Note: the PDK is modified. The flow below ran on ASAP7 with modified .lib files, in which the cells' delays, pin capacitances and power were randomly rescaled. The results are therefore not those of the original ASAP7. The other PDK files (.lef, .gds, wire RC) are unchanged.

===== src/rtl/mat_vec_loader.sv =====
// mat_vec_loader: assembles a streamed frame of Mdata*Ndata matrix elements followed
// by Ndata vector elements into parallel M/X registers, with framing-error detection.
`default_nettype none

module mat_vec_loader #(
  parameter int Mdata = 4,
  parameter int Ndata = 4,
  parameter int Nbits = 8
) (
  input  logic                         clk,
  input  logic                         rst_n,
  input  logic [Nbits-1:0]             in_data,
  input  logic                         in_valid,
  input  logic                         in_last,
  output logic                         in_ready,
  output logic [Mdata*Ndata*Nbits-1:0] M,
  output logic [Ndata*Nbits-1:0]       X,
  output logic                         out_valid,
  input  logic                         out_ready,
  output logic                         err
);

  localparam int MN = Mdata * Ndata;
  localparam int F  = MN + Ndata;
  localparam int CW = (F > 1) ? $clog2(F) : 1;

  typedef enum logic [1:0] {
    S_IDLE   = 2'd0,
    S_LOAD_M = 2'd1,
    S_LOAD_X = 2'd2,
    S_FULL   = 2'd3
  } state_t;

  state_t                   state_q, state_d;
  logic [CW-1:0]            cnt_q, cnt_d;
  logic                     err_q, err_d;
  logic [MN*Nbits-1:0]      m_q;
  logic [Ndata*Nbits-1:0]   x_q;

  logic w_accept;
  logic w_last_idx;
  logic w_frame_err;

  assign in_ready    = (state_q == S_LOAD_M) || (state_q == S_LOAD_X);
  assign out_valid   = (state_q == S_FULL);
  assign err         = err_q;
  assign M           = m_q;
  assign X           = x_q;

  assign w_accept    = in_valid && in_ready;
  assign w_last_idx  = (cnt_q == CW'(F - 1));
  // in_last must be set on exactly the final element of the frame
  assign w_frame_err = w_accept && (in_last != w_last_idx);

  always_comb begin
    state_d = state_q;
    cnt_d   = cnt_q;
    err_d   = 1'b0;
    case (state_q)
      S_IDLE: state_d = S_LOAD_M;
      S_LOAD_M, S_LOAD_X: begin
        if (w_frame_err) begin
          cnt_d   = '0;
          err_d   = 1'b1;
          state_d = S_LOAD_M;
        end else if (w_accept) begin
          if (w_last_idx) begin
            cnt_d   = '0;
            state_d = S_FULL;
          end else begin
            cnt_d = cnt_q + CW'(1);
            if (state_q == S_LOAD_M && cnt_q == CW'(MN - 1)) begin
              state_d = S_LOAD_X;
            end
          end
        end
      end
      S_FULL: begin
        if (out_ready) begin
          state_d = S_LOAD_M;
        end
      end
      default: state_d = S_IDLE;
    endcase
  end

  always_ff @(posedge clk or negedge rst_n) begin
    if (!rst_n) begin
      state_q <= S_IDLE;
      cnt_q   <= '0;
      err_q   <= 1'b0;
    end else begin
      state_q <= state_d;
      cnt_q   <= cnt_d;
      err_q   <= err_d;
    end
  end

  // The element counter alone selects the destination slot in M or X
  always_ff @(posedge clk or negedge rst_n) begin
    if (!rst_n) begin
      m_q <= '0;
      x_q <= '0;
    end else if (w_accept) begin
      for (int k = 0; k < MN; k++) begin
        if (cnt_q == CW'(k)) begin
          m_q[k*Nbits +: Nbits] <= in_data;
        end
      end
      for (int k = 0; k < Ndata; k++) begin
        if (cnt_q == CW'(MN + k)) begin
          x_q[k*Nbits +: Nbits] <= in_data;
        end
      end
    end
  end

endmodule

`default_nettype wire


===== config.mk =====
export PLATFORM = asap7
export DESIGN_NAME = mat_vec_loader
export DESIGN_NICKNAME = d
export VERILOG_FILES = /design/src/rtl/mat_vec_loader.sv
export SDC_FILE = /design/constraint.sdc
export NUM_CORES = 1
export LEC_CHECK = 0
export BC_NLDM_LIB_FILES = /design/modified/asap7sc7p5t_AO_RVT_FF_nldm_211120.lib /design/modified/asap7sc7p5t_INVBUF_RVT_FF_nldm_220122.lib /design/modified/asap7sc7p5t_OA_RVT_FF_nldm_211120.lib /design/modified/asap7sc7p5t_SIMPLE_RVT_FF_nldm_211120.lib /design/modified/asap7sc7p5t_SEQ_RVT_FF_nldm_220123.lib
export BUFFER_PORTS_ARGS = -buffer_cell BUFx2_ASAP7_75t_R
export CELL_PAD_IN_SITES_DETAIL_PLACEMENT = 1
export CELL_PAD_IN_SITES_GLOBAL_PLACEMENT = 1
export CORE_MARGIN = 1
export CORE_UTILIZATION = 46
export CORNER = BC
export CTS_BUF_LIST = BUFx4_ASAP7_75t_R BUFx8_ASAP7_75t_R
export CTS_CLUSTER_SIZE = 40
export DETAILED_ROUTE_END_ITERATION = 8
export PLACE_DENSITY = 0.83
export SKIP_CTS_REPAIR_TIMING = 1
export SYNTH_ARGS = -nofsm -noshare
export SYNTH_HDL_FRONTEND = slang
export SYNTH_SLANG_ARGS = --single-unit

===== constraint.sdc =====
# times in ps, capacitances in fF
create_clock -name clk -period 198 [get_ports clk]
set_input_delay 19.8 -clock clk [delete_from_list [all_inputs] [get_ports clk]]
set_output_delay 19.8 -clock clk [all_outputs]
set_load 2 [all_outputs]

===== asap7_excerpts/config.mk =====
# Excerpt of asap7/config.mk
# A value set with ?= is a default, which the design's own settings replace.
export DONT_USE_CELLS          = *x1p*_ASAP7* *xp*_ASAP7*
export DONT_USE_CELLS          += SDF* ICG*
export IO_PLACER_H             ?= M4
export IO_PLACER_V             ?= M5
export MIN_ROUTING_LAYER       ?= M2
export MIN_CLK_ROUTING_LAYER   ?= M4
export MAX_ROUTING_LAYER       ?= M7

===== asap7_excerpts/tech.lef =====
# Excerpt of asap7/lef/asap7_tech_1x_201209.lef
LAYER M1
  TYPE ROUTING ;
  DIRECTION VERTICAL ;
  PITCH 0.036 ;
  WIDTH 0.018 ;
END M1
LAYER M2
  TYPE ROUTING ;
  DIRECTION HORIZONTAL ;
  WIDTH 0.018 ;
  PITCH 0.045 0.036 ;
END M2
LAYER M3
  TYPE ROUTING ;
  DIRECTION VERTICAL ;
  PITCH 0.036 ;
  WIDTH 0.018 ;
END M3
LAYER M4
  TYPE ROUTING ;
  DIRECTION HORIZONTAL ;
  PITCH 0.048 ;
  WIDTH 0.024 ;
END M4
LAYER M5
  TYPE ROUTING ;
  DIRECTION VERTICAL ;
  PITCH 0.048 ;
  WIDTH 0.024 ;
END M5
LAYER M6
  TYPE ROUTING ;
  DIRECTION HORIZONTAL ;
  PITCH 0.064 ;
  WIDTH 0.032 ;
END M6
LAYER M7
  TYPE ROUTING ;
  DIRECTION VERTICAL ;
  PITCH 0.064 ;
  WIDTH 0.032 ;
  TYPE ROUTING ;
  DIRECTION VERTICAL ;
END M7
# Excerpt of asap7/lef/asap7sc7p5t_28_R_1x_220121a.lef
SITE asap7sc7p5t
  CLASS CORE ;
  SIZE 0.054 BY 0.270 ;
END asap7sc7p5t

===== asap7_excerpts/setRC.tcl =====
# Excerpt of asap7/setRC.tcl
# Resistance in kohm and capacitance in fF, per um of wire. Final timing uses extracted values instead.
set_layer_rc -layer M2 -resistance 4.62311E-02 -capacitance 1.84542E-01
set_layer_rc -layer M3 -resistance 3.63251E-02 -capacitance 1.53955E-01
set_layer_rc -layer M4 -resistance 2.03083E-02 -capacitance 1.89434E-01
set_layer_rc -layer M5 -resistance 1.93005E-02 -capacitance 1.71593E-01
set_layer_rc -layer M6 -resistance 1.18619E-02 -capacitance 1.76146E-01
set_layer_rc -layer M7 -resistance 1.25311E-02 -capacitance 1.47030E-01
set_wire_rc -signal -resistance 3.23151E-02 -capacitance 1.73323E-01
set_wire_rc -clock -resistance 5.13971E-02 -capacitance 1.44549E-01

===== asap7_excerpts/modified/cells.lib =====
/* modified .lib (not the original values) */
/* Excerpt of the modified library that the flow read. Cells: for some kinds of gate, the type with
   the most total area after synthesis of the first run. It also covers part of the worst setup path
   after layout of the first run. Delay tables are given for some arcs of that path, cut to the rows
   and columns near its slews and loads. Of an arc's conditions, only those that set its delay on
   the path are kept. Further tables are examples, with their first few index points only. Units and
   nominal conditions, the same in each file, are given once. Other cells, attributes and tables are
   omitted. */
/* /design/modified/asap7sc7p5t_AO_RVT_FF_nldm_211120.lib (modified) */
library (asap7sc7p5t_AO_RVT_FF_nldm_211120) {
  delay_model : table_lookup;
  capacitive_load_unit (1,ff);
  leakage_power_unit : "1pW";
  time_unit : "1ps";
  voltage_unit : "1V";
  nom_voltage : 0.77;
  lu_table_template (delay_template_7x7_x1) {
    variable_1 : input_net_transition;
    variable_2 : total_output_net_capacitance;
  }
  power_lut_template (power_template_7x7_x1) {
    variable_1 : input_transition_time;
    variable_2 : total_output_net_capacitance;
  }
  cell (AO21x1_ASAP7_75t_R) {
    area : 0.08748;
    leakage_power () {
      value : 187.815;
    }
    pin (Y) {
      direction : output;
      function : "(A1 * A2) + (B)";
      timing () {
        related_pin : "A1";
        timing_sense : positive_unate;
        timing_type : combinational;
        cell_rise (delay_template_7x7_x1) {
          index_1 ("5, 10, 20");
          index_2 ("0.72, 1.44, 2.88");
          values ( \
            "8.12163, 9.6199, 12.3035", \
            "8.69992, 10.2006, 12.8807", \
            "9.65738, 11.1855, 13.8941" \
          );
        }
      }
      internal_power () {
        related_pin : "B";
        when : "(!A1 * !A2)";
        rise_power (power_template_7x7_x1) {
          index_1 ("5, 10, 20");
          index_2 ("0.72, 1.44");
          values ( \
            "0.140756, 0.147378", \
            "0.133998, 0.139447", \
            "0.13004, 0.13498" \
          );
        }
      }
    }
    pin (A1) {
      direction : input;
      capacitance : 0.539407;
      rise_capacitance : 0.539407;
      fall_capacitance : 0.532089;
    }
    pin (A2) {
      direction : input;
      capacitance : 0.551731;
      rise_capacitance : 0.551731;
      fall_capacitance : 0.551581;
    }
    pin (B) {
      direction : input;
      capacitance : 0.551983;
      rise_capacitance : 0.545332;
      fall_capacitance : 0.551983;
    }
  }
}
/* /design/modified/asap7sc7p5t_INVBUF_RVT_FF_nldm_220122.lib (modified) */
library (asap7sc7p5t_INVBUF_RVT_FF_nldm_211120) {
  lu_table_template (delay_template_7x7_x1) {
    variable_1 : input_net_transition;
    variable_2 : total_output_net_capacitance;
  }
  cell (BUFx2_ASAP7_75t_R) {
    area : 0.0729;
    leakage_power () {
      value : 124.379;
    }
    pin (Y) {
      direction : output;
      function : "A";
      timing () {
        related_pin : "A";
        timing_sense : positive_unate;
        timing_type : combinational;
        cell_rise (delay_template_7x7_x1) {
          index_1 ("5, 10, 20");
          index_2 ("1.44, 2.88, 5.76");
          values ( \
            "8.85477, 10.4506, 13.2804", \
            "9.91875, 11.5105, 14.342", \
            "11.8043, 13.3861, 16.2104" \
          );
        }
      }
    }
    pin (A) {
      direction : input;
      capacitance : 0.496256;
      rise_capacitance : 0.496256;
      fall_capacitance : 0.495967;
    }
  }
  cell (INVx1_ASAP7_75t_R) {
    area : 0.04374;
    leakage_power () {
      value : 73.7126;
    }
    pin (Y) {
      direction : output;
      function : "!A";
      timing () {
        related_pin : "A";
        timing_sense : negative_unate;
        timing_type : combinational;
        cell_rise (delay_template_7x7_x1) {
          index_1 ("5, 10, 20");
          index_2 ("0.72, 1.44, 2.88");
          values ( \
            "4.06697, 5.61338, 8.64149", \
            "5.22433, 6.9302, 9.94468", \
            "6.86221, 9.12813, 12.6987" \
          );
        }
      }
    }
    pin (A) {
      direction : input;
      capacitance : 0.581159;
      rise_capacitance : 0.581126;
      fall_capacitance : 0.581159;
    }
  }
}
/* /design/modified/asap7sc7p5t_OA_RVT_FF_nldm_211120.lib (modified) */
library (asap7sc7p5t_OA_RVT_FF_nldm_211120) {
  lu_table_template (delay_template_7x7_x1) {
    variable_1 : input_net_transition;
    variable_2 : total_output_net_capacitance;
  }
  cell (OA21x2_ASAP7_75t_R) {
    area : 0.10206;
    leakage_power () {
      value : 149.175;
    }
    pin (Y) {
      direction : output;
      function : "(A1 * B) + (A2 * B)";
      timing () {
        related_pin : "B";
        timing_sense : positive_unate;
        timing_type : combinational;
        when : "(A1 * A2)";
        cell_fall (delay_template_7x7_x1) {
          index_1 ("5, 10, 20, 40");
          index_2 ("1.44, 2.88, 5.76");
          values ( \
            "10.9716, 12.8054, 16.0165", \
            "12.439, 14.2501, 17.4646", \
            "15.1296, 16.9735, 20.2011", \
            "19.1443, 21.0684, 24.3789" \
          );
        }
      }
      timing () {
        related_pin : "B";
        timing_sense : positive_unate;
        timing_type : combinational;
        when : "(A1 * !A2)";
        cell_fall (delay_template_7x7_x1) {
          index_1 ("5, 10, 20, 40");
          index_2 ("1.44, 2.88");
          values ( \
            "10.9715, 12.875", \
            "12.4267, 14.3312", \
            "15.158, 17.0802", \
            "19.0872, 21.1352" \
          );
        }
      }
    }
    pin (A1) {
      direction : input;
      capacitance : 0.643091;
      rise_capacitance : 0.634525;
      fall_capacitance : 0.643091;
    }
    pin (A2) {
      direction : input;
      capacitance : 0.67443;
      rise_capacitance : 0.67443;
      fall_capacitance : 0.674358;
    }
    pin (B) {
      direction : input;
      capacitance : 0.661774;
      rise_capacitance : 0.661774;
      fall_capacitance : 0.654422;
    }
  }
}
/* /design/modified/asap7sc7p5t_SIMPLE_RVT_FF_nldm_211120.lib (modified) */
library (asap7sc7p5t_SIMPLE_RVT_FF_nldm_250407) {
  lu_table_template (delay_template_7x7) {
    variable_1 : input_net_transition;
    variable_2 : total_output_net_capacitance;
  }
  power_lut_template (power_template_7x7) {
    variable_1 : input_transition_time;
    variable_2 : total_output_net_capacitance;
  }
  cell (AND3x1_ASAP7_75t_R) {
    area : 0.08748;
    cell_leakage_power : 155.402;
    leakage_power () {
      value : 155.402;
    }
    pin (Y) {
      direction : output;
      function : "(A * B * C)";
      timing () {
        related_pin : "A";
        timing_sense : positive_unate;
        timing_type : combinational;
        cell_rise (delay_template_7x7) {
          index_1 ("5, 10, 20");
          index_2 ("0.72, 1.44, 2.88");
          values ( \
            "15.7137, 18.2676, 22.6285", \
            "16.9664, 19.5061, 23.8603", \
            "19.4497, 22.0027, 26.3705" \
          );
        }
      }
    }
    pin (A) {
      direction : input;
      capacitance : 0.561857;
      rise_capacitance : 0.561083;
      fall_capacitance : 0.561857;
    }
    pin (B) {
      direction : input;
      capacitance : 0.526704;
      rise_capacitance : 0.526704;
      fall_capacitance : 0.517097;
    }
    pin (C) {
      direction : input;
      capacitance : 0.555059;
      rise_capacitance : 0.555059;
      fall_capacitance : 0.544791;
    }
  }
  cell (NAND2x1_ASAP7_75t_R) {
    area : 0.08748;
    cell_leakage_power : 91.2785;
    leakage_power () {
      value : 91.2785;
    }
    pin (Y) {
      direction : output;
      function : "(!A) + (!B)";
      timing () {
        related_pin : "A";
        timing_sense : negative_unate;
        timing_type : combinational;
        cell_rise (delay_template_7x7) {
          index_1 ("5, 10");
          index_2 ("0.72, 1.44");
          values ( \
            "4.57541, 5.75675", \
            "5.54245, 6.73084" \
          );
        }
      }
    }
    pin (A) {
      direction : input;
      capacitance : 0.971082;
      rise_capacitance : 0.971082;
      fall_capacitance : 0.940779;
    }
    pin (B) {
      direction : input;
      capacitance : 0.972495;
      rise_capacitance : 0.971046;
      fall_capacitance : 0.972495;
    }
  }
  cell (NOR2x1_ASAP7_75t_R) {
    area : 0.08748;
    cell_leakage_power : 83.4887;
    leakage_power () {
      value : 83.4887;
    }
    pin (Y) {
      direction : output;
      function : "(!A * !B)";
      timing () {
        related_pin : "A";
        timing_sense : negative_unate;
        timing_type : combinational;
        cell_rise (delay_template_7x7) {
          index_1 ("5, 10, 20");
          index_2 ("0.72, 1.44, 2.88");
          values ( \
            "3.63815, 4.65107, 6.63221", \
            "4.29164, 5.33689, 7.32794", \
            "5.13354, 6.37977, 8.59215" \
          );
        }
      }
      internal_power () {
        related_pin : "B";
        rise_power (power_template_7x7) {
          index_1 ("5, 10");
          index_2 ("0.72, 1.44");
          values ( \
            "0.635227, 0.649907", \
            "0.618905, 0.631079" \
          );
        }
      }
    }
    pin (A) {
      direction : input;
      capacitance : 0.926024;
      rise_capacitance : 0.894838;
      fall_capacitance : 0.926024;
    }
    pin (B) {
      direction : input;
      capacitance : 0.938561;
      rise_capacitance : 0.938561;
      fall_capacitance : 0.936895;
    }
  }
  cell (OR2x2_ASAP7_75t_R) {
    area : 0.08748;
    pin (Y) {
      direction : output;
      function : "(A) + (B)";
      timing () {
        related_pin : "B";
        timing_sense : positive_unate;
        timing_type : combinational;
        cell_fall (delay_template_7x7) {
          index_1 ("10, 20, 40");
          index_2 ("2.88, 5.76");
          values ( \
            "19.764, 23.7816", \
            "22.7191, 26.746", \
            "27.3249, 31.4257" \
          );
        }
      }
    }
    pin (A) {
      direction : input;
      capacitance : 0.700425;
      rise_capacitance : 0.685043;
      fall_capacitance : 0.700425;
    }
    pin (B) {
      direction : input;
      capacitance : 0.697891;
      rise_capacitance : 0.697891;
      fall_capacitance : 0.697195;
    }
  }
  cell (OR3x1_ASAP7_75t_R) {
    area : 0.08748;
    pin (Y) {
      direction : output;
      function : "(A) + (B) + (C)";
      timing () {
        related_pin : "C";
        timing_sense : positive_unate;
        timing_type : combinational;
        cell_fall (delay_template_7x7) {
          index_1 ("10, 20");
          index_2 ("1.44, 2.88, 5.76");
          values ( \
            "22.7346, 26.9077, 34.1464", \
            "24.3917, 28.5667, 35.8117" \
          );
        }
      }
    }
    pin (A) {
      direction : input;
      capacitance : 0.797508;
      rise_capacitance : 0.797508;
      fall_capacitance : 0.79601;
    }
    pin (B) {
      direction : input;
      capacitance : 0.748088;
      rise_capacitance : 0.733781;
      fall_capacitance : 0.748088;
    }
    pin (C) {
      direction : input;
      capacitance : 0.788447;
      rise_capacitance : 0.772459;
      fall_capacitance : 0.788447;
    }
  }
  cell (OR5x1_ASAP7_75t_R) {
    area : 0.11664;
    cell_leakage_power : 128.264;
    leakage_power () {
      value : 128.264;
    }
    pin (Y) {
      direction : output;
      function : "(A) + (B) + (C) + (D) + (E)";
    }
    pin (A) {
      direction : input;
      capacitance : 0.692155;
      rise_capacitance : 0.692155;
      fall_capacitance : 0.689832;
    }
    pin (B) {
      direction : input;
      capacitance : 0.637423;
      rise_capacitance : 0.623522;
      fall_capacitance : 0.637423;
    }
    pin (C) {
      direction : input;
      capacitance : 0.634978;
      rise_capacitance : 0.620403;
      fall_capacitance : 0.634978;
    }
    pin (D) {
      direction : input;
      capacitance : 0.635474;
      rise_capacitance : 0.619766;
      fall_capacitance : 0.635474;
    }
    pin (E) {
      direction : input;
      capacitance : 0.685212;
      rise_capacitance : 0.668504;
      fall_capacitance : 0.685212;
    }
  }
  cell (TIEHIx1_ASAP7_75t_R) {
    area : 0.04374;
    cell_leakage_power : 1.85077;
    leakage_power () {
      value : 1.85077;
    }
    pin (H) {
      direction : output;
      function : "1";
    }
  }
  cell (XNOR2x2_ASAP7_75t_R) {
    area : 0.16038;
    cell_leakage_power : 196.044;
    leakage_power () {
      value : 196.044;
    }
    pin (Y) {
      direction : output;
      function : "(A * B) + (!A * !B)";
      timing () {
        related_pin : "A";
        timing_sense : non_unate;
        timing_type : combinational;
        cell_rise (delay_template_7x7) {
          index_1 ("5, 10, 20");
          index_2 ("1.44, 2.88, 5.76");
          values ( \
            "11.4044, 12.6515, 14.8904", \
            "12.0399, 13.2899, 15.5266", \
            "13.1521, 14.4005, 16.643" \
          );
        }
      }
    }
    pin (A) {
      direction : input;
      capacitance : 0.941549;
      rise_capacitance : 0.935972;
      fall_capacitance : 0.941549;
    }
    pin (B) {
      direction : input;
      capacitance : 0.882476;
      rise_capacitance : 0.882476;
      fall_capacitance : 0.798849;
    }
  }
}
/* /design/modified/asap7sc7p5t_SEQ_RVT_FF_nldm_220123.lib (modified) */
library (asap7sc7p5t_SEQ_RVT_FF_nldm_220123) {
  lu_table_template (delay_template_7x7) {
    variable_1 : input_net_transition;
    variable_2 : total_output_net_capacitance;
  }
  power_lut_template (passive_power_template_7x1) {
    variable_1 : input_transition_time;
  }
  cell (DFFASRHQNx1_ASAP7_75t_R) {
    area : 0.37908;
    leakage_power () {
      value : 240.245;
    }
    pin (QN) {
      direction : output;
      function : "IQN";
      timing () {
        related_pin : "CLK";
        timing_sense : non_unate;
        timing_type : rising_edge;
        cell_fall (delay_template_7x7) {
          index_1 ("5, 10, 20");
          index_2 ("2.88, 5.76, 11.52, 23.04");
          values ( \
            "35.535, 42.8563, 54.6635, 75.7404", \
            "36.7038, 44.0229, 55.8297, 76.8884", \
            "38.8353, 46.1548, 57.9595, 79.0142" \
          );
        }
      }
    }
    pin (CLK) {
      direction : input;
      capacitance : 0.639003;
      rise_capacitance : 0.639003;
      fall_capacitance : 0.638757;
      internal_power () {
        when : "(!D * !RESETN * !SETN * !QN)";
        rise_power (passive_power_template_7x1) {
          index_1 ("5, 10");
          values ( \
            "0.29436, 0.290101" \
          );
        }
      }
    }
    pin (D) {
      direction : input;
      capacitance : 0.791755;
      rise_capacitance : 0.791755;
      fall_capacitance : 0.788049;
    }
    pin (RESETN) {
      direction : input;
      capacitance : 1.01969;
      rise_capacitance : 1.01969;
      fall_capacitance : 1.01638;
    }
    pin (SETN) {
      direction : input;
      capacitance : 1.47886;
      rise_capacitance : 1.47588;
      fall_capacitance : 1.47886;
    }
    ff (IQN,IQNN) {
      clear : "!SETN";
      clocked_on : "CLK";
      next_state : "!D";
      preset : "!RESETN";
    }
  }
}

(results with the modified .lib)
# Word level (Yosys, flattened, before mapping)
# Index checks and enable logic that the tools add are counted.
dict set report classes {
  n_eq_ne 26
  muxes 11
  add_sub_neg 1
  reduce_logical 30
}
# op n
set ops {}
lappend ops {{2-bit AND reduction} 21}
lappend ops {{5-bit by 4-bit equality test with 1-bit output, second input constant} 8}
lappend ops {{5-bit by 3-bit equality test with 1-bit output, second input constant} 4}
lappend ops {{5-bit equality test, second input constant} 4}
lappend ops {{5-bit two-way mux} 3}
lappend ops {{5-bit by 2-bit equality test with 1-bit output, second input constant} 2}
lappend ops {{2-bit two-way mux} 5}
lappend ops {{2-bit one-hot mux with 3 select lines} 1}
lappend ops {{5-bit by 1-bit adder with 5-bit output, second input constant} 1}
lappend ops {{5-bit by 1-bit equality test with 1-bit output, second input constant} 1}
lappend ops {{5-bit logical NOT} 1}
lappend ops {{2-bit equality test, second input constant} 2}
lappend ops {{4-bit inequality test, second input constant} 1}
lappend ops {{1-bit logical AND} 3}
lappend ops {{3-bit inequality test, second input constant} 1}
lappend ops {{3-bit AND reduction} 1}
lappend ops {{2-bit by 1-bit equality test with 1-bit output, second input constant} 1}
lappend ops {{2-bit logical NOT} 1}
lappend ops {{1-bit two-way mux} 2}
lappend ops {{2-bit by 1-bit inequality test with 1-bit output, second input constant} 1}
lappend ops {{2-bit nonzero test} 1}
lappend ops {{2-bit OR reduction} 1}
lappend ops {{1-bit logical OR} 1}
lappend ops {{1-bit inequality test} 1}
dict set report word_totals {
  register_bits 168
  elab_cells 91
  in_bits 13
}

# Longest topological paths before layout
# Gate-level depths: netlist of the first run.
dict set report depth {
  ltp_word 7
  depth_mapped 8
}

# Worst setup path before layout of the first run
# Ideal clock, no wire load.
dict set report synth_timing {
  kind {reg-to-reg}
  start {reg cnt_q[1]}
  end {reg state_q[0]}
  slack_ps 44.3
  setup_time_ps 3.9
  path_buffers 0
  required_time_ps 194.1
  arrival_ps 149.8
  stages_incl_launch_ff 6
  path_cell_list {DFFASRHQNx1 OR2x2 OR3x1 OA21x2 OR5x1 OA21x2}
}
dict set report synth_via {
  elab_chain_cells 5
  elab_cells_between_ends 12
  cone_classes {5 x eq/ne; 4 x mux; 3 x reduce/logical}
}
# element line
set synth_rtl {}
lappend synth_rtl {{start: declaration} 35} ;# logic [CW-1:0] cnt_q, cnt_d;
lappend synth_rtl {{start signal: assignment} 94} ;# cnt_q <= cnt_d;
lappend synth_rtl {{5-bit equality test} 51} ;# assign w_last_idx = (cnt_q == CW'(F - 1));
lappend synth_rtl {{2-bit two-way mux / 1-bit inequality test (equally long branches)} {67, 53}}
lappend synth_rtl {{2-bit two-way mux / 1-bit logical AND (equally long branches)} {66, 53}}
lappend synth_rtl {{2-bit two-way mux, or another cell as far along} 62} ;# if (w_frame_err) begin
lappend synth_rtl {{2-bit one-hot mux with 3 select lines / 3-bit AND reduction (equally long branches)} n/a}
lappend synth_rtl {{end signal: assignment} 93} ;# state_q <= state_d;
lappend synth_rtl {{end: declaration} 34} ;# state_t state_q, state_d;
# Several ways; a longest one is shown, not always the timed one. The select of a mux whose other input is x is not followed.
# A chain may end at the register's enable or synchronous reset.

# Worst setup path after layout of the first run
# Same ends and word-level chain as after synthesis.

# The excerpt's cells in the synthesized netlist of the first run
# lib_cell n area_um2
set synth_cell_usage {}
lappend synth_cell_usage {DFFASRHQNx1 168 63.685}
lappend synth_cell_usage {AO21x1 144 12.597}
lappend synth_cell_usage {NOR2x1 121 10.585}
lappend synth_cell_usage {INVx1 171 7.480}
lappend synth_cell_usage {AND3x1 35 3.062}
lappend synth_cell_usage {OA21x2 21 2.143}
lappend synth_cell_usage {NAND2x1 23 2.012}
lappend synth_cell_usage {BUFx2 27 1.968}
lappend synth_cell_usage {XNOR2x2 3 0.481}
lappend synth_cell_usage {OR5x1 4 0.467}
lappend synth_cell_usage {OR3x1 4 0.350}
lappend synth_cell_usage {OR2x2 1 0.087}
lappend synth_cell_usage {TIEHIx1 1 0.044}
lappend synth_cell_usage {{other types (12)} 52 6.780}
lappend synth_cell_usage {total 775 111.741}

# Cell delays on the worst setup path of the routed design of the first run
# With extracted wires. A load is pins plus wire; the timer also models wire resistance, so a delay can differ from the table's value at that load.
dict set report layout_path_start {
  kind {reg-to-reg}
  launch_clk_at_ps 40.6
}
# lib_cell arc edge_in_out wire_delay_in_ps input_transition_ps load_cap_fF cell_delay_ps out_arrival_ps
set layout_path_arcs {}
lappend layout_path_arcs {DFFASRHQNx1 {CLK to QN} {rise to fall} 0.0 12.3 6.08 44.9 85.5}
lappend layout_path_arcs {OR2x2 {B to Y} {fall to fall} 0.3 33.0 3.04 25.9 111.7}
lappend layout_path_arcs {OR3x1 {C to Y} {fall to fall} 0.3 12.5 3.87 29.6 141.6}
lappend layout_path_arcs {OA21x2 {B to Y} {fall to fall} 0.4 24.9 2.69 17.7 159.7}
lappend layout_path_arcs {OR5x1 {D to Y} {fall to fall} 0.3 10.2 0.71 31.3 191.3}
lappend layout_path_arcs {OA21x2 {B to Y} {fall to fall} 0.0 10.8 0.84 11.9 203.2}
dict set report layout_capture {
  arrival_ps 203.2
  required_time_ps 233.8
  slack_ps 30.6
}

(results with the modified .lib)
==> impl_metrics.env, run 1 <==
export IMPL_power_internal_mw=2.55
export IMPL_total_of_flip_flops_plus_latches_after_synthesis=168
export IMPL_peak_clock_frequency_supported_by_timing_ghz=5.97
export IMPL_synthMostInstantiatedCell="INVx1_ASAP7_75t_R"
export IMPL_largest_net_degree_at_the_start_of_global_routing=52
export IMPL_syn_to_final_growth_pct=25.4
export IMPL_synth_top_cells_by_count="171 x INVx1_ASAP7_75t_R, 168 x DFFASRHQNx1_ASAP7_75t_R, 144 x AO21x1_ASAP7_75t_R"
export IMPL_critical_path_top_cell_by_count="OA21x2_ASAP7_75t_R"
export IMPL_ys_flop_type="DFFASRHQNx1_ASAP7_75t_R"
export IMPL_die_y_um=17.6
export IMPL_drv_slew=0
export IMPL_cp_slowest_stage_delay_ps=45
export IMPL_avgViaCountPerCell=6.48
export IMPL_swShare_pct=39.9
export IMPL_slew_limit_headroom_pct=61.2
export IMPL_regToRegSetupSlack_ps=31
export IMPL_finalWorstPathRequiredPeriod_ps=167
export IMPL_p_per_area_nw_per_um2=30300
export IMPL_post_route_fraction_of_the_period_consumed_by_the_critical_path_pct=84.6
export IMPL_grt_overflow=0
export IMPL_static_leakage_power_nw=122
export IMPL_io_pins=176
export IMPL_ctsHtreeMaxLevel=4
export IMPL_status="completed"
export IMPL_timing_critical_path_arrival_ps=203
export IMPL_crit_path_max_fanout=7
export IMPL_synth_top_area_share_pct=57.0
export IMPL_critPathRequiredTime_ps=234
export IMPL_min_path_cells=2
export IMPL_gp_congestion=0.567
export IMPL_final_layout_size_suffix_gt1_share_pct=24.7
export IMPL_min_path_type="in2reg"
export IMPL_antenna_violating_nets_post_route=0
export IMPL_clk_insertion_delay_late_ps=41
export IMPL_setup_violations_final=0
export IMPL_critical_path_slowest_cell="DFFASRHQNx1_ASAP7_75t_R"
export IMPL_grt_first_pass_wirelength_mm=4.11
export IMPL_clock_skew_final_ps=4.95
export IMPL_reg2reg_depth=5
export IMPL_routed_wl_mm=2.67
export IMPL_wl_per_cell_um=2.16
export IMPL_critPathKind="reg2reg"
export IMPL_grtUsageTotal_pct=10.6
export IMPL_synth_largest_area_cell="DFFASRHQNx1_ASAP7_75t_R"
export IMPL_place_port_buffers=175
export IMPL_hold_viol=0
export IMPL_pwr_share_seq_pct=40.6
export IMPL_count_of_mapped_cells_out_of_synthesis=775
export IMPL_vias=8011
export IMPL_first_global_vias=7530
export IMPL_synth_distinct_cells=25
export IMPL_drt_first_iter_violations=227
export IMPL_synth_top_cells_by_area="DFFASRHQNx1_ASAP7_75t_R 57%, AO21x1_ASAP7_75t_R 11%, NOR2x1_ASAP7_75t_R 9.5%"
export IMPL_ctsRootBufferMaster="BUFx4_ASAP7_75t_R"
export IMPL_combPwrFrac_pct=35.7
export IMPL_timing_critical_path_to_type="flip-flop"
export IMPL_die_w_um=17.6
export IMPL_finish_cell_count_without_fillers=1236
export IMPL_number_of_buffers_on_the_longest_clock_path=2
export IMPL_clkSlewWorstSetupHoldPaths_ps=13
export IMPL_start_util_pct=46.7
export IMPL_clock_sink_count=168
export IMPL_die_area_um2=309
export IMPL_max_vdd_ir_drop_mv=8.75
export IMPL_cts_made_buffers=17
export IMPL_final_util_pct=58.6
export IMPL_fin_worst_hold_slack_ps=3.97
export IMPL_power_net_switching_mw=1.69
export IMPL_drv_cap=0
export IMPL_num_nets_final=1122
export IMPL_synth_sequential_area_ratio_pct=57.0
export IMPL_post_dp_hpwl_mm=1.81
export IMPL_dpl_cell_count=1199
export IMPL_detail_route_drc_violations=0
export IMPL_standard_cell_core_area_um2=239
export IMPL_post_dp_cell_area_um2=133
export IMPL_asyncSetResetFlopFracSynth_pct=100
export IMPL_min_delay_worst_endpoint="X[28]"
export IMPL_worstPathCellList="OR2x2 > OR3x1 > OA21x2 > OR5x1 > OA21x2"
export IMPL_drtPass1Iterations=4
export IMPL_slew_at_the_pin_closest_to_its_max_slew_limit_ps=124
export IMPL_synth_area_um2=112
export IMPL_min_delay_start="in_data[4]"
export IMPL_timing_setup_tns_ps=0
export IMPL_cts_tree="done"
export IMPL_postSynthAreaPerCell_um2=0.144
export IMPL_power_share_clock_pct=23.7
export IMPL_grt_setup_unrepaired="false"
export IMPL_stdcell_area_um2=140
export IMPL_worst_reg2reg_endpoint="state_q[0]"
export IMPL_fillCellCount=1761
export IMPL_beginning_of_the_worst_register_to_register_path="cnt_q[1]"
export IMPL_diodes=0
export IMPL_core_rowCount=57
export IMPL_critPathLaunchType="flip-flop"
export IMPL_yosys_warnings=1
routing by layer:
metal / vias to the layer above / wire (um) / part of all wire, % / global-route usage, %
M7: - / 0 / 0 / 0
M5: 0 / 89 / 3.3 / 2.51
M1: 2860 / - / - / -
M6: 0 / 0 / 0 / 0
M2: 4480 / 980 / 37 / 25.6
M3: 556 / 1290 / 48 / 20.9
M4: 115 / 312 / 12 / 3.52
state kept, by name, summed over array words and instances, names as in the netlist:
name     cells
cnt_q        5
X           32
err          1
state_q      2
M          128
metrics by stage:
step / power (mW) / setup slack, ps
6_report: 4.24 / 30.6
5_1_grt: 4.39 / 28.1
4_1_cts: 4.27 / 33.0
3_5_place_dp: 3.27 / 37.8
3_3_place_gp: 3.24 / 39.2
2_1_floorplan: 2.82 / 44.3
worst max path at each step:
stage                       to  slack (ps)     start  depth (start not counted)
finish              state_q[0]          31  cnt_q[1]                          5
global route        state_q[0]          28  cnt_q[1]                          5
CTS                 state_q[0]          33  cnt_q[1]                          5
detailed placement  state_q[0]          38  cnt_q[1]                          5
global placement    state_q[0]          39  cnt_q[1]                          5
floorplan           state_q[0]          44  cnt_q[1]                          5
cells by family (layout without fill, tap and decap cells):
kind of cell           after synthesis  after routing  share of synthesized area (%)
flip-flops                         168            168                           57.0
buffers and inverters              219            399                           10.4
XOR/XNOR                             4              4                          0.574
AO/OA/AOI/OAI                      173            173                           14.0
AND/OR/NAND/NOR                    210            210                           18.0
other                                1            168                         0.0391
worst max-delay path: cells and delay by family, from the launching register on:
family | cells | cell delay (ps)
AO/OA/AOI/OAI | 2 | 30
AND/OR/NAND/NOR | 3 | 87
flip-flops | 1 | 45
power by group through the flow:
stage / combinational [mW] / clock [mW] / sequential (mW)
2_1_floorplan: 1.11 / 0 / 1.71
3_3_place_gp: 1.50 / 0 / 1.74
4_1_cts: 1.53 / 1.01 / 1.73
5_1_grt: 1.60 / 1.05 / 1.74
3_5_place_dp: 1.52 / 0 / 1.74
6_report: 1.51 / 1.01 / 1.72
cells in the final DEF, fill, tap and decap left out, types with 4 or more instances in the layout:
cell | netlist | layout
CKINVDCx8_ASAP7_75t_R | 0 | 4
OR3x1_ASAP7_75t_R | 4 | 4
OA21x2_ASAP7_75t_R | 21 | 21
AND3x1_ASAP7_75t_R | 35 | 35
INVx1_ASAP7_75t_R | 171 | 172
AO21x2_ASAP7_75t_R | 4 | 4
DFFASRHQNx1_ASAP7_75t_R | 168 | 168
AND2x4_ASAP7_75t_R | 12 | 12
OR5x1_ASAP7_75t_R | 4 | 4
NAND2x1_ASAP7_75t_R | 23 | 23
BUFx2_ASAP7_75t_R | 27 | 179
AND5x2_ASAP7_75t_R | 4 | 4
NOR2x1_ASAP7_75t_R | 121 | 121
BUFx3_ASAP7_75t_R | 15 | 14
AO21x1_ASAP7_75t_R | 144 | 144
BUFx8_ASAP7_75t_R | 0 | 16
TIEHIx1_ASAP7_75t_R | 1 | 168
area by class of cell:
type | instances | area [um2] | area share (%)
multi-input combinational | 387 | 36.4 | 26.0
clock inverter | 15 | 4.34 | 3.10
inverter | 171 | 7.48 | 5.34
sequential | 168 | 63.7 | 45.4
timing repair buffer | 196 | 14.7 | 10.5
tie | 168 | 7.35 | 5.24
clock buffer | 17 | 2.90 | 2.07
tap | 114 | 3.32 | 2.37
Power figures use the tool's default switching activity.
==> run 2, diff against run 1 <==
--- a/config.mk
+++ b/config.mk
@@ -5,6 +5,7 @@
 export SDC_FILE = /design/constraint.sdc
 export NUM_CORES = 1
 export LEC_CHECK = 0
+export ABC_AREA = 1
 export BC_NLDM_LIB_FILES = /design/modified/asap7sc7p5t_AO_RVT_FF_nldm_211120.lib /design/modified/asap7sc7p5t_INVBUF_RVT_FF_nldm_220122.lib /design/modified/asap7sc7p5t_OA_RVT_FF_nldm_211120.lib /design/modified/asap7sc7p5t_SIMPLE_RVT_FF_nldm_211120.lib /design/modified/asap7sc7p5t_SEQ_RVT_FF_nldm_220123.lib
 export BUFFER_PORTS_ARGS = -buffer_cell BUFx2_ASAP7_75t_R
 export CELL_PAD_IN_SITES_DETAIL_PLACEMENT = 1
@@ -15,7 +16,7 @@
 export CTS_BUF_LIST = BUFx4_ASAP7_75t_R BUFx8_ASAP7_75t_R
 export CTS_CLUSTER_SIZE = 40
 export DETAILED_ROUTE_END_ITERATION = 8
-export PLACE_DENSITY = 0.83
+export PLACE_DENSITY = 0.82
 export SKIP_CTS_REPAIR_TIMING = 1
 export SYNTH_ARGS = -nofsm -noshare
 export SYNTH_HDL_FRONTEND = slang
==> constraint.sdc (replaced) <==
# times in ps, capacitances in fF
create_clock -name clk -period 160 [get_ports clk]
set_input_delay 16 -clock clk [delete_from_list [all_inputs] [get_ports clk]]
set_output_delay 16 -clock clk [all_outputs]
set_load 2 [all_outputs]
(results with the modified .lib)
==> run 2 against run 1 <==
Net effect: sequential power increased by 45%; worst setup slack got worse by 5.6 ps; total power is 64% higher; critical path type unchanged.
==> impl_metrics.env, run 2 <==
export IMPL_status="completed"
export IMPL_cp_buffers_inverters=0
export IMPL_max_vdd_ir_drop_mv=13.8
export IMPL_synthMostInstantiatedCell="NOR2x1_ASAP7_75t_R"
export IMPL_drtPass1Iterations=4
export IMPL_num_nets_final=1199
export IMPL_reg2reg_depth=5
export IMPL_layout_cells_most_common_list="208 x NOR2x1_ASAP7_75t_R, 190 x BUFx2_ASAP7_75t_R, 182 x INVx1_ASAP7_75t_R, 168 x DFFASRHQNx1_ASAP7_75t_R, 168 x TIEHIx1_ASAP7_75t_R"
export IMPL_critPathKind="reg2reg"
export IMPL_routed_wl_mm=2.66
export IMPL_static_leakage_power_nw=112
export IMPL_largest_reg_flops=128
export IMPL_grt_first_pass_wirelength_mm=4.12
export IMPL_grt_overflow=0
export IMPL_critPathRequiredTime_ps=188
export IMPL_worstPathCellList="XNOR2x1 > NOR2x2 > NAND2x1 > OA21x2 > NOR2x1"
export IMPL_drt_first_iter_violations=167
export IMPL_vias=8064
export IMPL_cp_top_family="flip-flops"
export IMPL_gp_congestion=0.534
export IMPL_stdcell_area_um2=151
export IMPL_final_common_cell="NOR2x1_ASAP7_75t_R"
export IMPL_synth_top_area_share_pct=52.8
export IMPL_ys_flop_type="DFFASRHQNx1_ASAP7_75t_R"
export IMPL_io_pins=176
export IMPL_swShare_pct=44.2
export IMPL_diodes=0
export IMPL_avgViaCountPerCell=6.12
export IMPL_min_delay_start="in_data[3]"
export IMPL_clock_sink_count=168
export IMPL_cp_slowest_stage_delay_ps=46
export IMPL_critPathLaunchType="flip-flop"
export IMPL_pwr_share_seq_pct=35.8
export IMPL_detailedPlace_worstSlack_ps=27.9
export IMPL_post_synth_fa_ha_maj_area_fraction_pct=0
export IMPL_count_of_mapped_cells_out_of_synthesis=827
export IMPL_timing_setup_tns_ps=0
export IMPL_dominant_combinational_cell_family_by_area_after_synthesis="simple AND/OR/NAND/NOR gates"
export IMPL_synth_sequential_area_ratio_pct=52.8
export IMPL_power_net_switching_mw=3.07
export IMPL_synth_simple_area_share_pct=25.4
export IMPL_post_route_fraction_of_the_period_consumed_by_the_critical_path_pct=84.4
export IMPL_slew_limit_headroom_pct=73.3
export IMPL_grt_setup_unrepaired="false"
export IMPL_syn_to_final_growth_pct=25.0
export IMPL_grtUsageTotal_pct=9.95
export IMPL_hold_viol=0
export IMPL_setup_violations_final=0
export IMPL_die_y_um=18.2
export IMPL_p_per_area_nw_per_um2=46100
export IMPL_fillCellCount=1868
export IMPL_start_util_pct=46.9
export IMPL_synth_area_um2=121
export IMPL_post_dp_cell_area_um2=142
export IMPL_power_share_clock_pct=17.7
export IMPL_critical_path_slowest_cell="DFFASRHQNx1_ASAP7_75t_R"
export IMPL_post_dp_hpwl_mm=1.90
export IMPL_beginning_of_the_worst_register_to_register_path="state_q[0]"
export IMPL_drv_slew=0
export IMPL_wl_per_cell_um=2.02
export IMPL_standard_cell_core_area_um2=257
export IMPL_detail_route_drc_violations=0
export IMPL_synth_compound_area_share_pct=12.0
export IMPL_core_rowCount=59
export IMPL_first_global_vias=7739
export IMPL_cts_tree="done"
export IMPL_synth_top_cells_by_count="208 x NOR2x1_ASAP7_75t_R, 182 x INVx1_ASAP7_75t_R, 168 x DFFASRHQNx1_ASAP7_75t_R"
export IMPL_regToRegSetupSlack_ps=25
export IMPL_multi_input_logic_area_um2=45.5
export IMPL_postLayoutSetupSlackWorst_ps=25.0
export IMPL_worst_reg2reg_endpoint="M[90]"
export IMPL_min_delay_worst_endpoint="M[59]"
export IMPL_regArea_um2=63.7
export IMPL_cts_made_buffers=17
export IMPL_min_path_cells=4
export IMPL_die_w_um=18.2
export IMPL_yosys_area_share_xor_xnor_pct=0.411
export IMPL_asyncSetResetFlopFracSynth_pct=100
export IMPL_timing_critical_path_arrival_ps=163
export IMPL_crit_path_max_fanout=16
export IMPL_largest_net_degree_at_the_start_of_global_routing=37
export IMPL_drv_cap=0
export IMPL_antenna_violating_nets_post_route=0
export IMPL_peak_clock_frequency_supported_by_timing_ghz=7.41
export IMPL_yosys_warnings=1
export IMPL_synth_top_cells_by_area="DFFASRHQNx1_ASAP7_75t_R 53%, NOR2x1_ASAP7_75t_R 15%, AOI21x1_ASAP7_75t_R 7.5%"
export IMPL_clock_skew_final_ps=2.45
export IMPL_final_util_pct=58.6
export IMPL_slew_at_the_pin_closest_to_its_max_slew_limit_ps=85.6
export IMPL_final_layout_size_suffix_gt1_share_pct=22.4
export IMPL_postSynthAreaPerCell_um2=0.146
export IMPL_synth_distinct_cells=19
export IMPL_die_area_um2=331
export IMPL_combPwrFrac_pct=46.5
export IMPL_total_of_flip_flops_plus_latches_after_synthesis=168
export IMPL_finalWorstPathRequiredPeriod_ps=135
export IMPL_clk_insertion_delay_late_ps=38
export IMPL_min_path_type="in2reg"
export IMPL_clkSlewWorstSetupHoldPaths_ps=14
export IMPL_number_of_buffers_on_the_longest_clock_path=2
export IMPL_power_internal_mw=3.88
export IMPL_ctsRootBufferMaster="BUFx4_ASAP7_75t_R"
export IMPL_ctsHtreeMaxLevel=4
export IMPL_synth_largest_area_cell="DFFASRHQNx1_ASAP7_75t_R"
export IMPL_timing_critical_path_to_type="flip-flop"
export IMPL_place_port_buffers=175
-- run 2: cell count changes after synthesis, sizes merged, moves of 5 or more --
cell	before	now
BUF	48	30
AND5	5	0
NAND2	24	40
AND3	35	1
AO21	148	48
AND2	14	0
AOI21	0	78
INV	171	185
NOR2	121	220
NOR3	0	39
OA21	21	11
-- run 2: metrics by stage --
step / hold WS [ps] / std cells / power, mW
2_1_floorplan: 3.15 / 994 / 4.95
3_3_place_gp: 25.4 / 1269 / 5.72
3_5_place_dp: 25.4 / 1269 / 5.76
4_1_cts: -15.8 / 1301 / 7.01
5_1_grt: -0.209 / 1317 / 7.24
6_report: 0.340 / 1317 / 6.95
-- run 2: cell type report --
type / instances / area share, %
Clock buffer: 17 / 1.93
Clock inverter: 15 / 2.92
Inverter: 185 / 5.40
Multi-Input combinational cell: 443 / 30.2
Sequential cell: 168 / 42.3
Tap cell: 118 / 2.28
Tie cell: 168 / 4.88
Timing Repair Buffer: 203 / 10.1
-- run 2: worst min-delay path, cell delays in order --
cell and delay, ps:
BUFx2_ASAP7_75t_R 7, BUFx2_ASAP7_75t_R 16, NAND2x1_ASAP7_75t_R 7, NAND2x1_ASAP7_75t_R 3
-- run 2: how the worst max path moves through the flow --
| stage | from | to | slack, ps | cells after the start |
|---|---|---|---|---|
| detailed placement | state_q[0] | M[93] | 28 | 5 |
| floorplan | cnt_q[0] | X[5] | 35 | 7 |
| global route | state_q[0] | M[8] | 21 | 7 |
| finish | state_q[0] | M[90] | 25 | 5 |
| global placement | state_q[1] | M[89] | 31 | 5 |
| CTS | state_q[0] | M[94] | 26 | 5 |
-- run 2: cells by family (layout without fill, tap and decap cells) --
kind of cell,after synthesis,count (layout)
AO/OA/AOI/OAI,137,137
XOR/XNOR,3,3
buffers and inverters,215,420
flip-flops,168,168
other,1,168
AND/OR/NAND/NOR,303,303
-- run 2: metal layers --
layer	vias to the layer above	global-route usage, %	routed length [um]
M6	0	0	0
M4	94	3.61	272
M7	-	0	0
M3	451	20.1	1300
M5	0	2.20	85
M1	3005	-	-
M2	4514	23.1	1010
-- run 2: power by group through the flow --
stage / clock network, mW / registers, mW / logic [mW]
2_1_floorplan: 0 / 2.46 / 2.48
3_3_place_gp: 0 / 2.51 / 3.21
3_5_place_dp: 0 / 2.52 / 3.24
4_1_cts: 1.24 / 2.49 / 3.27
5_1_grt: 1.29 / 2.52 / 3.43
6_report: 1.23 / 2.49 / 3.24
==> run 3, diff against run 2 <==
==> constraint.sdc (replaced) <==
# times in ps, capacitances in fF
create_clock -name clk -period 127 [get_ports clk]
set_input_delay 12.7 -clock clk [delete_from_list [all_inputs] [get_ports clk]]
set_output_delay 12.7 -clock clk [all_outputs]
set_load 2 [all_outputs]
(results with the modified .lib)
==> run 3 against run 2 <==
Net effect: sequential share of layout area fell by 0.36 points; count of clock-buffer cells in the layout did not move; routed wire length rose by 2.1%; sequential power rose by 25%; design area rose by 0.86%; core utilization rose by 0.50 points; register-to-register slack got worse by 20 ps; total power rose by 25%; critical path type unchanged; largest power group unchanged.
==> impl_metrics.env, run 3 (synthesis results as in run 2) <==
export IMPL_num_nets_final=1229
export IMPL_timing_critical_path_to_type="flip-flop"
export IMPL_post_dp_cell_area_um2=144
export IMPL_io_pins=176
export IMPL_dpl_cell_count=1287
export IMPL_pwr_share_seq_pct=35.9
export IMPL_power_net_switching_mw=3.79
export IMPL_min_path_type="in2reg"
export IMPL_slew_at_the_pin_closest_to_its_max_slew_limit_ps=174
export IMPL_critPathKind="reg2reg"
export IMPL_fillCellCount=1926
export IMPL_place_port_buffers=175
export IMPL_combPwrFrac_pct=47.8
export IMPL_status="completed"
export IMPL_number_of_buffers_on_the_longest_clock_path=2
export IMPL_post_dp_hpwl_mm=1.91
export IMPL_final_layout_size_suffix_gt1_share_pct=24.2
export IMPL_clk_insertion_delay_late_ps=38
export IMPL_grtUsageTotal_pct=9.92
export IMPL_clock_skew_final_ps=3.07
export IMPL_cts_made_buffers=17
export IMPL_grt_overflow=0
export IMPL_hold_viol=0
export IMPL_grt_first_pass_wirelength_mm=4.12
export IMPL_static_leakage_power_nw=115
export IMPL_standard_cell_core_area_um2=257
export IMPL_max_vdd_ir_drop_mv=17.5
export IMPL_largest_reg_flops=128
export IMPL_critPathRequiredTime_ps=154
export IMPL_drv_slew=0
export IMPL_syn_to_final_growth_pct=26.1
export IMPL_start_util_pct=46.9
export IMPL_power_internal_mw=4.89
export IMPL_clock_sink_count=168
export IMPL_multi_input_logic_area_um2=45.5
export IMPL_finish_cell_count_without_fillers=1346
export IMPL_stdcell_area_um2=152
export IMPL_gp_congestion=0.540
export IMPL_layout_cells_most_common_list="208 x NOR2x1_ASAP7_75t_R, 202 x BUFx2_ASAP7_75t_R, 183 x INVx1_ASAP7_75t_R, 168 x DFFASRHQNx1_ASAP7_75t_R, 168 x TIEHIx1_ASAP7_75t_R"
export IMPL_die_y_um=18.2
export IMPL_timing_critical_path_arrival_ps=149
export IMPL_ctsHtreeMaxLevel=4
export IMPL_avgViaCountPerCell=6.07
export IMPL_antenna_violating_nets_post_route=0
export IMPL_fin_worst_hold_slack_ps=1.13
export IMPL_first_global_vias=7698
export IMPL_die_w_um=18.2
export IMPL_diodes=0
export IMPL_grt_setup_unrepaired="false"
export IMPL_p_per_area_nw_per_um2=57200
export IMPL_finalWorstPathRequiredPeriod_ps=122
export IMPL_drv_cap=0
export IMPL_clkSlewWorstSetupHoldPaths_ps=11
export IMPL_final_common_cell="NOR2x1_ASAP7_75t_R"
export IMPL_ctsRootBufferMaster="BUFx4_ASAP7_75t_R"
export IMPL_drt_first_iter_violations=194
export IMPL_drtPass1Iterations=4
export IMPL_regArea_um2=63.7
export IMPL_slew_limit_headroom_pct=45.6
export IMPL_detail_route_drc_violations=0
export IMPL_cts_tree="done"
export IMPL_routed_wl_mm=2.72
export IMPL_crit_path_max_fanout=16
export IMPL_setup_violations_final=0
export IMPL_wl_per_cell_um=2.02
export IMPL_die_area_um2=331
export IMPL_timing_setup_tns_ps=0
export IMPL_vias=8171
export IMPL_swShare_pct=43.7
export IMPL_critPathLaunchType="flip-flop"
export IMPL_post_route_fraction_of_the_period_consumed_by_the_critical_path_pct=96.0
export IMPL_peak_clock_frequency_supported_by_timing_ghz=8.21
export IMPL_largest_net_degree_at_the_start_of_global_routing=59
export IMPL_power_share_clock_pct=16.3
export IMPL_core_rowCount=59
-- run 3: cell count changes in the layout (fill, tap and decap cells not counted), sizes merged --
cell     before  now
BUF         220  250
CKINVDC      12    7
INV         188  192
-- run 3: metrics by stage --
stage / setup WS (ps) / utilization (%) / total power [mW]
global route: 0.232 / 59.1 / 9.04
detailed placement: 7.18 / 56.0 / 7.32
global placement: 9.26 / 56.0 / 7.26
floorplan: 1.77 / - / 6.23
CTS: 4.39 / 58.3 / 8.74
finish: 5.13 / 59.1 / 8.69
-- run 3: worst max-delay path, cell delays in order, from the launching register on --
cell	delay (ps)
DFFASRHQNx1_ASAP7_75t_R	40
XOR2x2_ASAP7_75t_R	15
NAND2x2_ASAP7_75t_R	8
BUFx3_ASAP7_75t_R	12
NOR2x2_ASAP7_75t_R	6
NAND2x2_ASAP7_75t_R	13
AO21x1_ASAP7_75t_R	12
-- run 3: cell type report --
class,count,area share [%]
multi-input cells,443,30.0
inverters,185,5.35
well taps,118,2.26
clock inverters,14,1.99
repair buffers,233,11.8
tie cells,168,4.84
clock buffers,17,1.91
flip-flops and latches,168,41.9
-- run 3: path summary, 6_finish.rpt --
kind / from / end / slack [ps] / cells past startpoint
setup reg to reg: state_q[0] / M[27] / 5 / 6
max in group asynchronous: rst_n / state_q[0] / 50 / 6
hold reg to reg: M[36] / M[36] / 31 / 3
min in group asynchronous: rst_n / cnt_q[3] / 3 / 5
setup / recovery: state_q[0] / M[27] / 5 / 6
hold / removal: in_data[1] / M[49] / 1 / 4
-- run 3: power by group through the flow --
stage,registers (mW),clock network [mW],logic [mW]
6_report,3.12,1.41,4.15
5_1_grt,3.16,1.48,4.39
4_1_cts,3.13,1.43,4.18
3_5_place_dp,3.16,0,4.16
3_3_place_gp,3.15,0,4.11
2_1_floorplan,3.10,0,3.13
-- run 3: metal layers --
layer	vias to the layer above	wire (um)	track usage (%)
M1	3064	-	-
M2	4541	1030	22.9
M3	475	1360	20.4
M4	91	248	2.97
M5	0	78	2.37
M6	0	0	0
M7	-	0	0
